`src/rtl/alu_arbiter.sv`:
```
// alu_arbiter: sequencer and two-port round-robin arbiter for the shared ALU.
//
// Accepts operation requests from two requesters over valid/ready handshakes,
// registers the winner's operands, holds them on the external combinational
// ALU for SETTLE cycles, captures the result and returns it to the granted
// requester over a response handshake.
//
// Ports:
//   clk, rst_n                   clock, asynchronous active-low reset
//   req_valid / req_ready [1:0]  per-requester request handshake
//   req_a, req_b                 operands, packed {req1, req0}
//   req_select                   4-bit ALU select per requester, {req1, req0}
//   req_mode, req_carry_in       ALU mode (1 = logic) and carry-in per requester
//   rsp_valid / rsp_ready [1:0]  per-requester response handshake
//   rsp_data, rsp_carry          captured ALU result, shared by both requesters
//   alu_in_a, alu_in_b, alu_select, alu_mode, alu_carry_in
//                                operands driven to the ALU (registered)
//   alu_out, alu_carry_out       ALU result inputs
//   busy                         high whenever the sequencer is not idle
module alu_arbiter #(
   parameter int unsigned WIDTH  = 16,
   parameter int unsigned SETTLE = 1
) (
   input  logic               clk,
   input  logic               rst_n,
   input  logic [1:0]         req_valid,
   output logic [1:0]         req_ready,
   input  logic [2*WIDTH-1:0] req_a,
   input  logic [2*WIDTH-1:0] req_b,
   input  logic [7:0]         req_select,
   input  logic [1:0]         req_mode,
   input  logic [1:0]         req_carry_in,
   output logic [1:0]         rsp_valid,
   input  logic [1:0]         rsp_ready,
   output logic [WIDTH-1:0]   rsp_data,
   output logic               rsp_carry,
   output logic [WIDTH-1:0]   alu_in_a,
   output logic [WIDTH-1:0]   alu_in_b,
   output logic [3:0]         alu_select,
   output logic               alu_mode,
   output logic               alu_carry_in,
   input  logic [WIDTH-1:0]   alu_out,
   input  logic               alu_carry_out,
   output logic               busy
);

   localparam int unsigned SEL_W = 4;
   localparam int unsigned CNT_W = 3;

   typedef enum logic [1:0] {
      IDLE = 2'd0,
      EXEC = 2'd1,
      RESP = 2'd2
   } state_t;

   // One ALU operation as latched from the winning requester
   typedef struct packed {
      logic [WIDTH-1:0] a;
      logic [WIDTH-1:0] b;
      logic [SEL_W-1:0] sel;
      logic             mode;
      logic             cin;
   } op_t;

   state_t           state_q;
   state_t           state_d;
   logic             ptr_q;
   logic             gnt_q;
   logic [CNT_W-1:0] cnt_q;
   op_t              op_q;
   logic [WIDTH-1:0] rsp_data_q;
   logic             rsp_carry_q;
   logic [1:0]       rsp_valid_q;
   logic             busy_q;

   logic             gnt_c;
   op_t              op_sel_c;
   logic             grant_c;
   logic             settle_done_c;
   logic             rsp_hs_c;

   // Winner selection: pointer holder on contention, otherwise the lone requester
   always_comb begin
      gnt_c = 1'b0;
      if (req_valid == 2'b11) begin
         gnt_c = ptr_q;
      end else begin
         gnt_c = req_valid[1];
      end
   end

   // Operand mux from the winning requester's lanes
   always_comb begin
      op_sel_c = '0;
      if (gnt_c) begin
         op_sel_c.a    = req_a[2*WIDTH-1:WIDTH];
         op_sel_c.b    = req_b[2*WIDTH-1:WIDTH];
         op_sel_c.sel  = req_select[2*SEL_W-1:SEL_W];
         op_sel_c.mode = req_mode[1];
         op_sel_c.cin  = req_carry_in[1];
      end else begin
         op_sel_c.a    = req_a[WIDTH-1:0];
         op_sel_c.b    = req_b[WIDTH-1:0];
         op_sel_c.sel  = req_select[SEL_W-1:0];
         op_sel_c.mode = req_mode[0];
         op_sel_c.cin  = req_carry_in[0];
      end
   end

   assign grant_c       = (state_q == IDLE) && (|req_valid);
   // Counter was cleared on grant, so SETTLE-1 marks the last EXEC cycle
   assign settle_done_c = (state_q == EXEC) && (cnt_q == CNT_W'(SETTLE - 1));
   assign rsp_hs_c      = (state_q == RESP) && rsp_ready[gnt_q];

   // State register
   always_ff @(posedge clk or negedge rst_n) begin
      if (!rst_n) begin
         state_q <= IDLE;
      end else begin
         state_q <= state_d;
      end
   end

   // Next-state and request-accept decode; req_ready answers in the request cycle
   always_comb begin
      state_d   = state_q;
      req_ready = 2'b00;
      case (state_q)
         IDLE: begin
            if (|req_valid) begin
               req_ready = gnt_c ? 2'b10 : 2'b01;
               state_d   = EXEC;
            end
         end
         EXEC: begin
            if (settle_done_c) begin
               state_d = RESP;
            end
         end
         RESP: begin
            if (rsp_ready[gnt_q]) begin
               state_d = IDLE;
            end
         end
         default: begin
            state_d = IDLE;
         end
      endcase
   end

   // Operand registers, grant owner and settle counter
   always_ff @(posedge clk or negedge rst_n) begin
      if (!rst_n) begin
         op_q  <= '0;
         gnt_q <= 1'b0;
         cnt_q <= '0;
      end else if (grant_c) begin
         op_q  <= op_sel_c;
         gnt_q <= gnt_c;
         cnt_q <= '0;
      end else if (state_q == EXEC) begin
         cnt_q <= cnt_q + CNT_W'(1);
      end
   end

   // Result capture at the end of the settle window; held through RESP and beyond
   always_ff @(posedge clk or negedge rst_n) begin
      if (!rst_n) begin
         rsp_data_q  <= '0;
         rsp_carry_q <= 1'b0;
      end else if (settle_done_c) begin
         rsp_data_q  <= alu_out;
         rsp_carry_q <= alu_carry_out;
      end
   end

   // Response valid, busy flag and round-robin pointer
   always_ff @(posedge clk or negedge rst_n) begin
      if (!rst_n) begin
         rsp_valid_q <= 2'b00;
         busy_q      <= 1'b0;
         ptr_q       <= 1'b0;
      end else begin
         if (grant_c) begin
            busy_q <= 1'b1;
         end
         if (settle_done_c) begin
            rsp_valid_q <= gnt_q ? 2'b10 : 2'b01;
         end
         if (rsp_hs_c) begin
            rsp_valid_q <= 2'b00;
            busy_q      <= 1'b0;
            ptr_q       <= ~gnt_q;
         end
      end
   end

   assign rsp_valid    = rsp_valid_q;
   assign rsp_data     = rsp_data_q;
   assign rsp_carry    = rsp_carry_q;
   assign busy         = busy_q;
   assign alu_in_a     = op_q.a;
   assign alu_in_b     = op_q.b;
   assign alu_select   = op_q.sel;
   assign alu_mode     = op_q.mode;
   assign alu_carry_in = op_q.cin;

endmodule

```
`config.mk`:
```
export PLATFORM = ihp-sg13g2
export DESIGN_NAME = alu_arbiter
export DESIGN_NICKNAME = d
export VERILOG_FILES = /design/src/rtl/alu_arbiter.sv
export SDC_FILE = /design/constraint.sdc
export NUM_CORES = 1
export LEC_CHECK = 0
export BUFFER_PORTS_ARGS = -buffer_cell sg13g2_buf_4
export CAP_MARGIN = 0
export CORE_ASPECT_RATIO = 1.5
export CORE_MARGIN = 20
export CORE_UTILIZATION = 43
export CTS_CLUSTER_SIZE = 8
export DETAILED_ROUTE_END_ITERATION = 8
export PLACE_DENSITY = 0.79
export SLEW_MARGIN = 20
export SYNTH_ARGS = -nofsm -noshare
export SYNTH_HDL_FRONTEND = slang
export SYNTH_SLANG_ARGS = --single-unit
```
`constraint.sdc`:
```
create_clock -name clk -period 0.8 [get_ports clk]
set_input_delay 0.08 -clock clk [delete_from_list [all_inputs] [get_ports clk]]
set_output_delay 0.08 -clock clk [all_outputs]
set_load 0.02 [all_outputs]
```
== After elaboration in Yosys (flattened, before gate mapping) ==
Cells that the tools add are included.
Storage, ports and cells
  input bits: 99
  register bits: 65
  logic and storage cells: 50
  output and inout port bits: 60
Operators by class
  reductions and logical operators: 10
  bitwise operators: 1
  mux-type cells: 18
  equality and inequality tests: 6
  $add $sub $neg: 1
  $lt $le $gt $ge: 1
Operator list (count)
  two-way mux 38 bit: 1
  two-way mux 2 bit: 9
  two-way mux 3 bit: 2
  case mux 2 bit (3 select lines): 1
  nonzero test 2 bit: 3
  two-way mux 1 bit: 5
  == test 2 bit (second input constant): 2
  inequality test 2 x 1 -> 1 bit (second input constant): 2
  adder 3 x 1 -> 3 bit (second input constant): 1
  logical AND 1 bit: 3
  zero test 3 bit: 1
  AND reduction 3 bit: 1
  == test 2 x 1 -> 1 bit (second input constant): 1
  zero test 2 bit: 1
  < comparator 1 x 2 -> 1 bit (second input constant): 1
  inequality test 2 bit (second input constant): 1
  OR reduction 2 bit: 1
  inverter 1 bit: 1

== Depth between registers and ports, before layout ==
Gate-level depths: netlist of the first run.
  depth after elaboration: 5
  mapped depth: 6
  depth with buffers taken out: 4

== Worst setup path after synthesis of the first run ==
OpenSTA, ideal clock, no wires.
  path type: register -> register
  start point: reg ptr_q
  end point: reg op_q, in the netlist alu_select[0]
  slack: 0.001 ns
  arrival: 0.672 ns
  period minus slack after synthesis: 0.799 ns
  stages on the path, launching flop included: 6
  library setup time: 0.127 ns
  required time: 0.673 ns
  path buffers: 1
  cells stage by stage: dfrbpq_1 nand2b_2 and3_2 buf_2 a22oi_1 o21ai_1
Between the ends
  longest elaborated chain between the ends: 2
RTL lines
  from (decl): RTL line 67  | logic ptr_q;
  from (signal assigned): RTL line 193  | ptr_q <= ~gnt_q;
  two-way mux 1 bit: RTL line 85  | if (req_valid == 2'b11) begin
  two-way mux 38 bit: RTL line 95  | if (gnt_c) begin
  to (signal assigned): RTL line 158  | op_q <= op_sel_c;
  to (decl): RTL line 70  | op_t op_q;
Every way passes these cells.
A chain may end at the register's enable or synchronous reset.

== Final worst setup path of the first run ==
  start point: reg ptr_q
  end point: reg op_q, in the netlist alu_in_a[2]
Same word-level chain as after synthesis.

==> results.txt, run 1 <==
Slowest cell delay on critical path = 0.20 ns
Final setup violation count = 67
Slew Viols, Final = 0
Element type at the critical path start = flop
Metal2 wire length = 13,600 um
Core Rows = 35
Fmax = 0.832 GHz
Input/output buffers = 158
Worst-path clk slew = 0.03 ns
IR drop worst, VDD = 19.9 mV
Skew-Pair Late Insertion Delay = 0.34 ns
Distinct cell type count after synthesis = 24
RSZ-0062 raised after global routing = true
CP cell instances = nand2b_2, and2_2, buf_8, buf_1, buf_1, a21oi_1, a22oi_1
Core Util, Final = 0.919
Int Pwr = 12,400 uW
Crit Path Class = reg -> reg
Starting DRT DRC Count = 469
Residual DRC = 0
Mapped Cells = 282
Dpl cell area = 8150 um2
First-pass GRT wire length = 32,700 um
Failing checks = fanout limit, setup timing
Crit end category = flop
Pleak = 0.232 uW
Initial antenna violation count = 0
Clock net sink count = 65
Vias in the first global route = 3,860
Via density = 6.58
Antenna Nets Post-Route = 0
Area grow syn2layout = 105%
Logic pwr share = 0.446
Dpl hpwl = 12,500 um
Core area = 12,100 um2
Die Area = 23,300 um2
Power Density = 1640 nW/um2
Post-Syn Nets = 381
Critical Path AT = 1.39 ns
Num CTS Buffers = 17
Metal4 routed WL = 3610 um
CTS H-tree lvls = 4
Fraction of layout cells with a size suffix above 1 = 0.459
Net Sw Frac = 0.318
Top layer used by detailed routing = Metal5
Worst-margin pin slew = 0.243 ns
Sequential fraction of the synthesis area = 0.590
Synth warn = 1
Die width = 131 um
GRT Overall Usage = 0.135
Relative slew slack = 0.903
Req. time, crit path = 0.99 ns
TritonCTS clock tree = built
NetSw = 5760 uW
Final hold vios = 0
Final Cycle Share = 1.50
CP max FO = 7
Drt pass-1 iters = 5
Worst Clk Skew = 0.00898 ns
Mapped Area = 5400 um2
Clock Power Share = 0.149
CTS max path bufs = 2
Root Buffer = buf_4
WL Metal3 = 8630 um
Hold crit path type = in -> reg
Status = finished, violations left
Most used cell, CP = buf_1
WL per Instance = 40.3 um
Routability cong. = 0.580
Top FF cell, synth = dfrbpq_1
Max-fanout violation count = 1
Hold_ws = 0.0640 ns
Sequential fraction of design power = 0.406
Setup slack after layout = -0.401 ns
GRT Residual Overflow = 0
Largest net degree at the start of global routing = 17
Post-Route WL = 25,800 um
N_diodes = 0
Mean Syn Cell Area = 19.1 um2
Well Taps = 0
Final Critical Period = 1.20 ns
Final Cell Area = 11,100 um2
Die height = 177 um
Maximum Capacitance Violations = 0
Worst path slowest cell = dfrbpq_1
I/O pin count = 159
Vias = 4,217
#FFs+latches synth = 65
Nets = 727
Starting Density = 0.447
-- worst paths after layout --
| kind | startpoint | to | slack [ns] | cells after the start |
|---|---|---|---|---|
| setup / recovery | ptr_q$_DFFE_PN0P_ | alu_in_a[2]$_DFFE_PN0P_ | -0.40 | 7 |
| hold / removal | rsp_ready[1] | ptr_q$_DFFE_PN0P_ | 0.06 | 4 |
| setup reg to reg | ptr_q$_DFFE_PN0P_ | alu_in_a[2]$_DFFE_PN0P_ | -0.40 | 7 |
| hold reg to reg | alu_carry_in$_DFFE_PN0P_ | alu_carry_in$_DFFE_PN0P_ | 0.32 | 2 |
| max in group asynchronous | rst_n | alu_select[1]$_DFFE_PN0P_ | 0.07 | 4 |
| min in group asynchronous | rst_n | alu_in_a[4]$_DFFE_PN0P_ | 0.34 | 2 |
-- critical path: cells and delay by family (launching register included) --
kind,cells,cell delay (ns)
buffers and inverters,3,0.41
AOI/OAI and AO/OA,2,0.22
DFF,1,0.20
and+or+nand+nor,2,0.22
-- power by group through the flow --
stage / registers, uW / clock network (uW) / logic (uW)
after floorplan: 7840 / 0 / 2190
after global placement: 7120 / 0 / 5740
after detailed placement: 7170 / 0 / 5930
after CTS: 7140 / 2570 / 6870
after global routing: 7440 / 2850 / 8450
final: 7360 / 2700 / 8090
-- cell usage in the layout (no fill, tap or decap), types with 16 or more instances in the layout --
| master | Yosys | final |
|---|---|---|
| dlygate4sd3_1 | 0 | 95 |
| dfrbpq_1 | 65 | 57 |
| buf_4 | 5 | 158 |
| inv_1 | 32 | 46 |
| buf_8 | 6 | 41 |
| mux2_1 | 18 | 18 |
| a21oi_1 | 21 | 18 |
| a22oi_1 | 41 | 41 |
| nand2_2 | 2 | 32 |
| buf_1 | 2 | 36 |
| o21ai_1 | 16 | 16 |
| buf_2 | 6 | 23 |
-- final cells by class --
class                   instances  area, um2
clock buffers                  17        392
flip-flops and latches         65       3200
inverters                      32        176
fillers                       254        982
repair buffers                346       5340
clock inverters                15       81.6
multi-input cells             166       1890
-- what timing repair did --
| item | 4_1_cts | 5_1_grt |
|---|---|---|
| endpoints found under the hold margin | 56 | 1 |
| hold buffers | 94 | 1 |
| pin swaps | 26 | 17 |
| resized for setup | 65 | 36 |
| setup endpoints to repair | 64 | 73 |
| setup buffers | 19 | 14 |
-- metrics by stage --
| stage | worst slack (ns) | std cells | setup TNS (ns) | total power (uW) |
|---|---|---|---|---|
| floorplan | 0.000737 | 282 | 0 | 10000 |
| global placement | -0.0828 | 483 | -3.34 | 12900 |
| detailed placement | -0.218 | 485 | -6.43 | 13100 |
| CTS | -0.320 | 630 | -10.43 | 16600 |
| global route | -0.432 | 641 | -16.21 | 18700 |
| finish | -0.401 | 641 | -15.01 | 18100 |
-- layer usage --
metal,up-vias,global-route usage
Metal5,-,0
Metal4,4,0.0221
Metal3,400,0.153
Metal2,2070,0.403
Metal1,1743,-
-- flip-flops by register name, indices dropped and copies added, names as in the netlist --
name	flops
busy	1
alu_in_a	16
alu_select	4
ptr_q	1
alu_carry_in	1
alu_in_b	16
state_q	2
rsp_data	16
gnt_q	1
rsp_carry	1
rsp_valid	2
alu_mode	1
cnt_q	3
-- cells in the mapped netlist (2+ instances only) --
master / n / area [um2]
nand2_1: 43 / 312
mux2_1: 18 / 327
nand3_1: 2 / 18.1
buf_2: 6 / 54.4
a22oi_1: 41 / 445
buf_4: 5 / 72.6
nor2b_2: 2 / 25.4
and2_1: 3 / 27.2
xnor2_1: 2 / 29.0
buf_1: 2 / 14.5
buf_8: 6 / 142
o21ai_1: 16 / 145
a21oi_1: 21 / 191
a21oi_2: 9 / 131
nand2_2: 2 / 21.8
dfrbpq_1: 65 / 3180
inv_1: 32 / 174
-- kinds of logic (layout without fill, tap and decap cells) --
kind of cell | count (synthesis) | count (layout) | share of synthesized area
xor+xnor | 2 | 2 | 0.00538
simple gates | 58 | 58 | 0.0881
compound gates | 88 | 88 | 0.171
flops | 65 | 65 | 0.590
buf+inv | 51 | 410 | 0.0847
mux | 18 | 18 | 0.0605
Power figures use the tool's default switching activity.
==> inputs of run 2 (changes only) <==
--- a/config.mk
+++ b/config.mk
@@ -6,12 +6,13 @@
 export NUM_CORES = 1
 export LEC_CHECK = 0
 export BUFFER_PORTS_ARGS = -buffer_cell sg13g2_buf_4
-export CAP_MARGIN = 0
+export CAP_MARGIN = 10
 export CORE_ASPECT_RATIO = 1.5
-export CORE_MARGIN = 20
+export CORE_MARGIN = 25
 export CORE_UTILIZATION = 43
 export CTS_CLUSTER_SIZE = 8
 export DETAILED_ROUTE_END_ITERATION = 8
+export GPL_TIMING_DRIVEN = 0
 export PLACE_DENSITY = 0.79
 export SLEW_MARGIN = 20
 export SYNTH_ARGS = -nofsm -noshare
==> results.txt, run 2 (synthesis results as in run 1) <==
Multi-input gate area = 1840 um2
Core area = 12,000 um2
Register area = 3190 um2
Fraction of layout cells with a size suffix above 1 = 0.414
Vias in the first global route = 3,694
Crit Path Class = reg -> out
Well Taps = 0
Worst Clk Skew = 0.00861 ns
CTS max path bufs = 2
Worst path slowest cell = dfrbpq_2
Relative slew slack = 0.893
Die width = 141 um
RSZ-0062 raised after global routing = true
Critical Path AT = 1.17 ns
Max-fanout violation count = 1
Status = finished, violations left
N_diodes = 0
Final hold vios = 0
Nets = 711
Starting DRT DRC Count = 452
Residual DRC = 0
Slew Viols, Final = 0
Hold crit path type = in -> reg
Setup TNS = -18.59 ns
Slowest cell delay on critical path = 0.19 ns
Most common cell after layout, fill and taps aside = buf_4
CP cell instances = nor2_2, o21ai_1, buf_4, buf_16, buf_16, buf_16, nor2_2, buf_8
GRT Overall Usage = 0.110
Maximum Capacitance Violations = 0
Antenna Nets Post-Route = 0
CP max FO = 2
WL per Instance = 39.8 um
First-pass GRT wire length = 30,800 um
Final Cycle Share = 1.56
Core Rows = 35
Req. time, crit path = 0.72 ns
Post-Route WL = 24,900 um
Area grow syn2layout = 106%
Most used cell, CP = buf_16
I/O pin count = 159
Element type at the critical path start = flop
Die Area = 26,500 um2
Worst-path clk slew = 0.03 ns
Fmax = 0.802 GHz
Starting Density = 0.450
IR drop worst, VDD = 20.5 mV
Power Density = 1660 nW/um2
Core Util, Final = 0.925
Input/output buffers = 158
Dpl hpwl = 13,300 um
Routability cong. = 0.575
Crit end category = primary output
Vias = 3,989
GRT Residual Overflow = 0
Fillers = 260
Final Critical Period = 1.25 ns
Pleak = 0.227 uW
Setup slack after layout = -0.447 ns
Worst-margin pin slew = 0.267 ns
Setup Slack @ Placement = -0.529 ns
Initial antenna violation count = 0
Via density = 6.38
TritonCTS clock tree = built
Final setup violation count = 67
CTS H-tree lvls = 4
Num CTS Buffers = 17
Largest net degree at the start of global routing = 17
Skew-Pair Late Insertion Delay = 0.34 ns
Clock net sink count = 65
Root Buffer = buf_4
Commonest non-fill, non-tap cells in the layout = buf_4, dlygate4sd3_1, dfrbpq_1, inv_1, a22oi_1
Final total power = 18,400 uW
Failing checks = fanout limit, setup timing
Drt pass-1 iters = 5
Die height = 187 um
## run 2: changes by cell type in the layout (fill, tap and decap cells not counted), sizes merged
cell,previous run,this run
dlygate4sd3,95,94
buf,268,253
## run 2: cell type report
class                      instances  share of cell area
sequential                        65               0.287
timing repair buffer             311               0.443
inverter                          32              0.0157
clock inverter                    15             0.00735
clock buffer                      17              0.0353
buffer                            19              0.0456
multi-input combinational        166               0.166
## run 2: worst paths after layout
| kind | from | end | slack [ns] | depth (start not counted) |
|---|---|---|---|---|
| worst min register to register | alu_in_a[5]$_DFFE_PN0P_ | alu_in_a[5]$_DFFE_PN0P_ | 0.31 | 2 |
| min in group asynchronous | rst_n | rsp_data[9]$_DFFE_PN0P_ | 0.13 | 2 |
| worst min-delay path | rsp_ready[1] | busy$_DFFE_PN0P_ | 0.04 | 3 |
| max in group asynchronous | rst_n | alu_in_a[15]$_DFFE_PN0P_ | 0.06 | 4 |
| worst max register to register | state_q[1]$_DFFE_PN0P_ | cnt_q[0]$_DFFE_PN0P_ | -0.38 | 10 |
| worst max-delay path | state_q[1]$_DFFE_PN0P_ | req_ready[0] | -0.45 | 8 |
## run 2: through the flow
step           area, um2  instances  hold WS [ns]
2_1_floorplan       5400        282         0.177
3_3_place_gp        7690        440         0.249
3_5_place_dp        7900        469         0.251
4_1_cts            10800        617        0.0101
5_1_grt            11100        625        0.0191
6_report           11100        625        0.0396
## run 2: layer usage
layer | wire, um | GRT usage | up-vias
Metal1 | - | - | 1704
Metal2 | 13500 | 0.309 | 1975
Metal3 | 8780 | 0.142 | 304
Metal4 | 2530 | 0.00851 | 6
Metal5 | 58 | 0 | -
## run 2: critical path: cells and delay by family, from the launching register on
family	cells	cell delay [ns]
AO/OA/AOI/OAI	1	0.09
buffers and inverters	5	0.42
AND/OR/NAND/NOR	2	0.15
flip-flops	1	0.19
## run 2: timing repair
item / CTS / global route
pin swaps: 14 / 19
hold buffers: 94 / 0
setup endpoints to repair: 64 / 67
hold endpoints to repair: 56 / 0
setup buffers: 22 / 10
resized for setup: 84 / 39
## run 2: where the power goes
group	internal, uW	switching (uW)
Combinational	4690	3820
Clock	1560	1080
Sequential	6560	735
Total	12800	5630
==> inputs of run 3 (changes only) <==
--- a/config.mk
+++ b/config.mk
@@ -6,7 +6,7 @@
 export NUM_CORES = 1
 export LEC_CHECK = 0
 export BUFFER_PORTS_ARGS = -buffer_cell sg13g2_buf_4
-export CAP_MARGIN = 10
+export CAP_MARGIN = 0
 export CORE_ASPECT_RATIO = 1.5
 export CORE_MARGIN = 25
 export CORE_UTILIZATION = 43
==> constraint.sdc (replaced) <==
create_clock -name clk -period 0.8 [get_ports clk]
set_input_delay 0.12 -clock clk [delete_from_list [all_inputs] [get_ports clk]]
set_output_delay 0.12 -clock clk [all_outputs]
set_load 0.02 [all_outputs]
==> results.txt, run 3 (synthesis results as in run 1) <==
Starting Density = 0.450
Core area = 12,000 um2
Maximum Capacitance Violations = 0
Crit end category = primary output
Vias in the first global route = 3,649
Fillers = 265
Slew Viols, Final = 0
Well Taps = 0
Req. time, crit path = 0.68 ns
CP max FO = 2
Fmax = 0.745 GHz
Worst-path clk slew = 0.04 ns
Status = finished, violations left
GRT Overall Usage = 0.108
Commonest non-fill, non-tap cells in the layout = buf_4, dlygate4sd3_1, dfrbpq_1, inv_1, buf_8
WL Metal3 = 8080 um
Critical Path AT = 1.22 ns
Post-Route WL = 22,200 um
N_diodes = 0
Die Area = 26,500 um2
Die height = 187 um
Starting DRT DRC Count = 328
Most common cell after layout, fill and taps aside = buf_4
Root Buffer = buf_4
Input/output buffers = 158
CP cell instances = nor2_2, o21ai_1, buf_4, buf_16, buf_16, buf_16, nor2_2, buf_8
CTS max path bufs = 2
Hold crit path type = in -> reg
Most used cell, CP = buf_16
Dpl hpwl = 13,400 um
Hold path cells = 3
Final hold vios = 0
Vias = 3,702
IR drop worst, VDD = 18.9 mV
Hold EP = ptr_q$_DFFE_PN0P_
Relative slew slack = 0.894
Setup slack after layout = -0.543 ns
Fraction of layout cells with a size suffix above 1 = 0.433
Final Cell Area = 10,900 um2
TritonCTS clock tree = built
R2r startpoint = state_q[1]$_DFFE_PN0P_
Crit Path Class = reg -> out
Failing checks = fanout limit, setup timing
Num CTS Buffers = 17
Via density = 6.02
Element type at the critical path start = flop
Inst Count DP = 469
R2r endpoint = alu_in_a[10]$_DFFE_PN0P_
Core Rows = 35
Cell family with most CP delay = buffers and inverters
Worst path slowest cell = dfrbpq_2
Routability cong. = 0.597
Reg2Reg Depth = 10
Final setup violation count = 67
Metal4 routed WL = 1510 um
Pleak = 0.236 uW
CTS H-tree lvls = 4
Final Cycle Share = 1.68
FF-to-FF setup slack = -0.47 ns
Die width = 141 um
I/O pin count = 159
Antenna Nets Post-Route = 0
Slowest cell delay on critical path = 0.19 ns
Area grow syn2layout = 102%
WL per Instance = 36.1 um
HP Start = rsp_ready[0]
Metal2 wire length = 12,600 um
Largest net degree at the start of global routing = 17
Nets = 701
Critical path buffers and inverters = 5
Final std cells w/o fill = 615
Drt pass-1 iters = 4
Initial antenna violation count = 0
GRT Residual Overflow = 0
Dpl cell area = 7910 um2
First-pass GRT wire length = 30,400 um
Skew-Pair Late Insertion Delay = 0.33 ns
RSZ-0062 raised after global routing = true
Max-fanout violation count = 1
Worst-margin pin slew = 0.265 ns
Clock net sink count = 65
Final Critical Period = 1.34 ns
Power Density = 1670 nW/um2
Worst Clk Skew = 0.00377 ns
Residual DRC = 0
run 3: changes by cell type in the layout (fill, tap and decap cells not counted), sizes merged:
| cell | previous run | this run |
|---|---|---|
| dlygate4sd3 | 94 | 92 |
| buf | 253 | 245 |
run 3: how the worst max path moves through the flow:
stage / startpoint / to / slack, ns / depth (start not counted)
6_report: state_q[1]$_DFFE_PN0P_ / req_ready[0] / -0.54 / 8
5_1_grt: state_q[1]$_DFFE_PN0P_ / req_ready[0] / -0.63 / 8
4_1_cts: state_q[0]$_DFFE_PN0P_ / req_ready[0] / -0.45 / 8
3_5_place_dp: state_q[1]$_DFFE_PN0P_ / cnt_q[0]$_DFFE_PN0P_ / -0.55 / 8
3_3_place_gp: state_q[1]$_DFFE_PN0P_ / req_ready[0] / -0.12 / 6
2_1_floorplan: ptr_q$_DFFE_PN0P_ / alu_select[0]$_DFFE_PN0P_ / 0.0007 / 5
run 3: report_power, final:
part	switching, uW	internal [uW]
sequential	702	6630
clock	1040	1560
combinational	3620	4710
run 3: layout make-up:
| class | instances | area [um2] | share of cell area |
|---|---|---|---|
| plain buffers | 19 | 415 | 0.0381 |
| clock buffers | 17 | 392 | 0.0359 |
| clock inverters | 15 | 81.6 | 0.00749 |
| inverters | 32 | 174 | 0.0160 |
| multi-input cells | 166 | 1860 | 0.170 |
| flip-flops and latches | 65 | 3220 | 0.295 |
| repair buffers | 301 | 4770 | 0.437 |
run 3: worst register-to-register path: stages, from the launching register on:
cell and delay, ns:
dfrbpq_2 0.19, nor2_2 0.09, o21ai_1 0.11, buf_4 0.12
buf_16 0.08, buf_1 0.08, buf_8 0.08, buf_16 0.08
buf_4 0.09, buf_8 0.08, o21ai_1 0.13
run 3: layer usage:
layer	up-vias	share of wire	GRT usage
Metal3	213	0.36	0.142
Metal4	6	0.068	0.0104
Metal5	-	0.00058	0
Metal2	1797	0.57	0.299
Metal1	1686	-	-
run 3: stage by stage:
stage | utilization | setup TNS (ns) | hold slack (ns) | worst slack (ns) | power [uW]
finish | 0.909 | -19.97 | 0.0240 | -0.543 | 18300
global route | 0.909 | -24.35 | 0.00563 | -0.625 | 18900
CTS | 0.879 | -13.58 | 0.000205 | -0.453 | 17000
detailed placement | 0.659 | -26.18 | 0.290 | -0.551 | 13000
global placement | 0.641 | -4.58 | 0.286 | -0.115 | 12700
floorplan | - | 0 | 0.217 | 0.000737 | 10000
run 3: what timing repair did:
item / 4_1_cts / 5_1_grt
setup endpoints to repair: 64 / 89
hold endpoints to repair: 55 / 0
hold buffers: 92 / 0
gates cloned: 0 / 0
gates resized for setup: 71 / 47
pin swaps: 6 / 18
setup buffers: 14 / 8
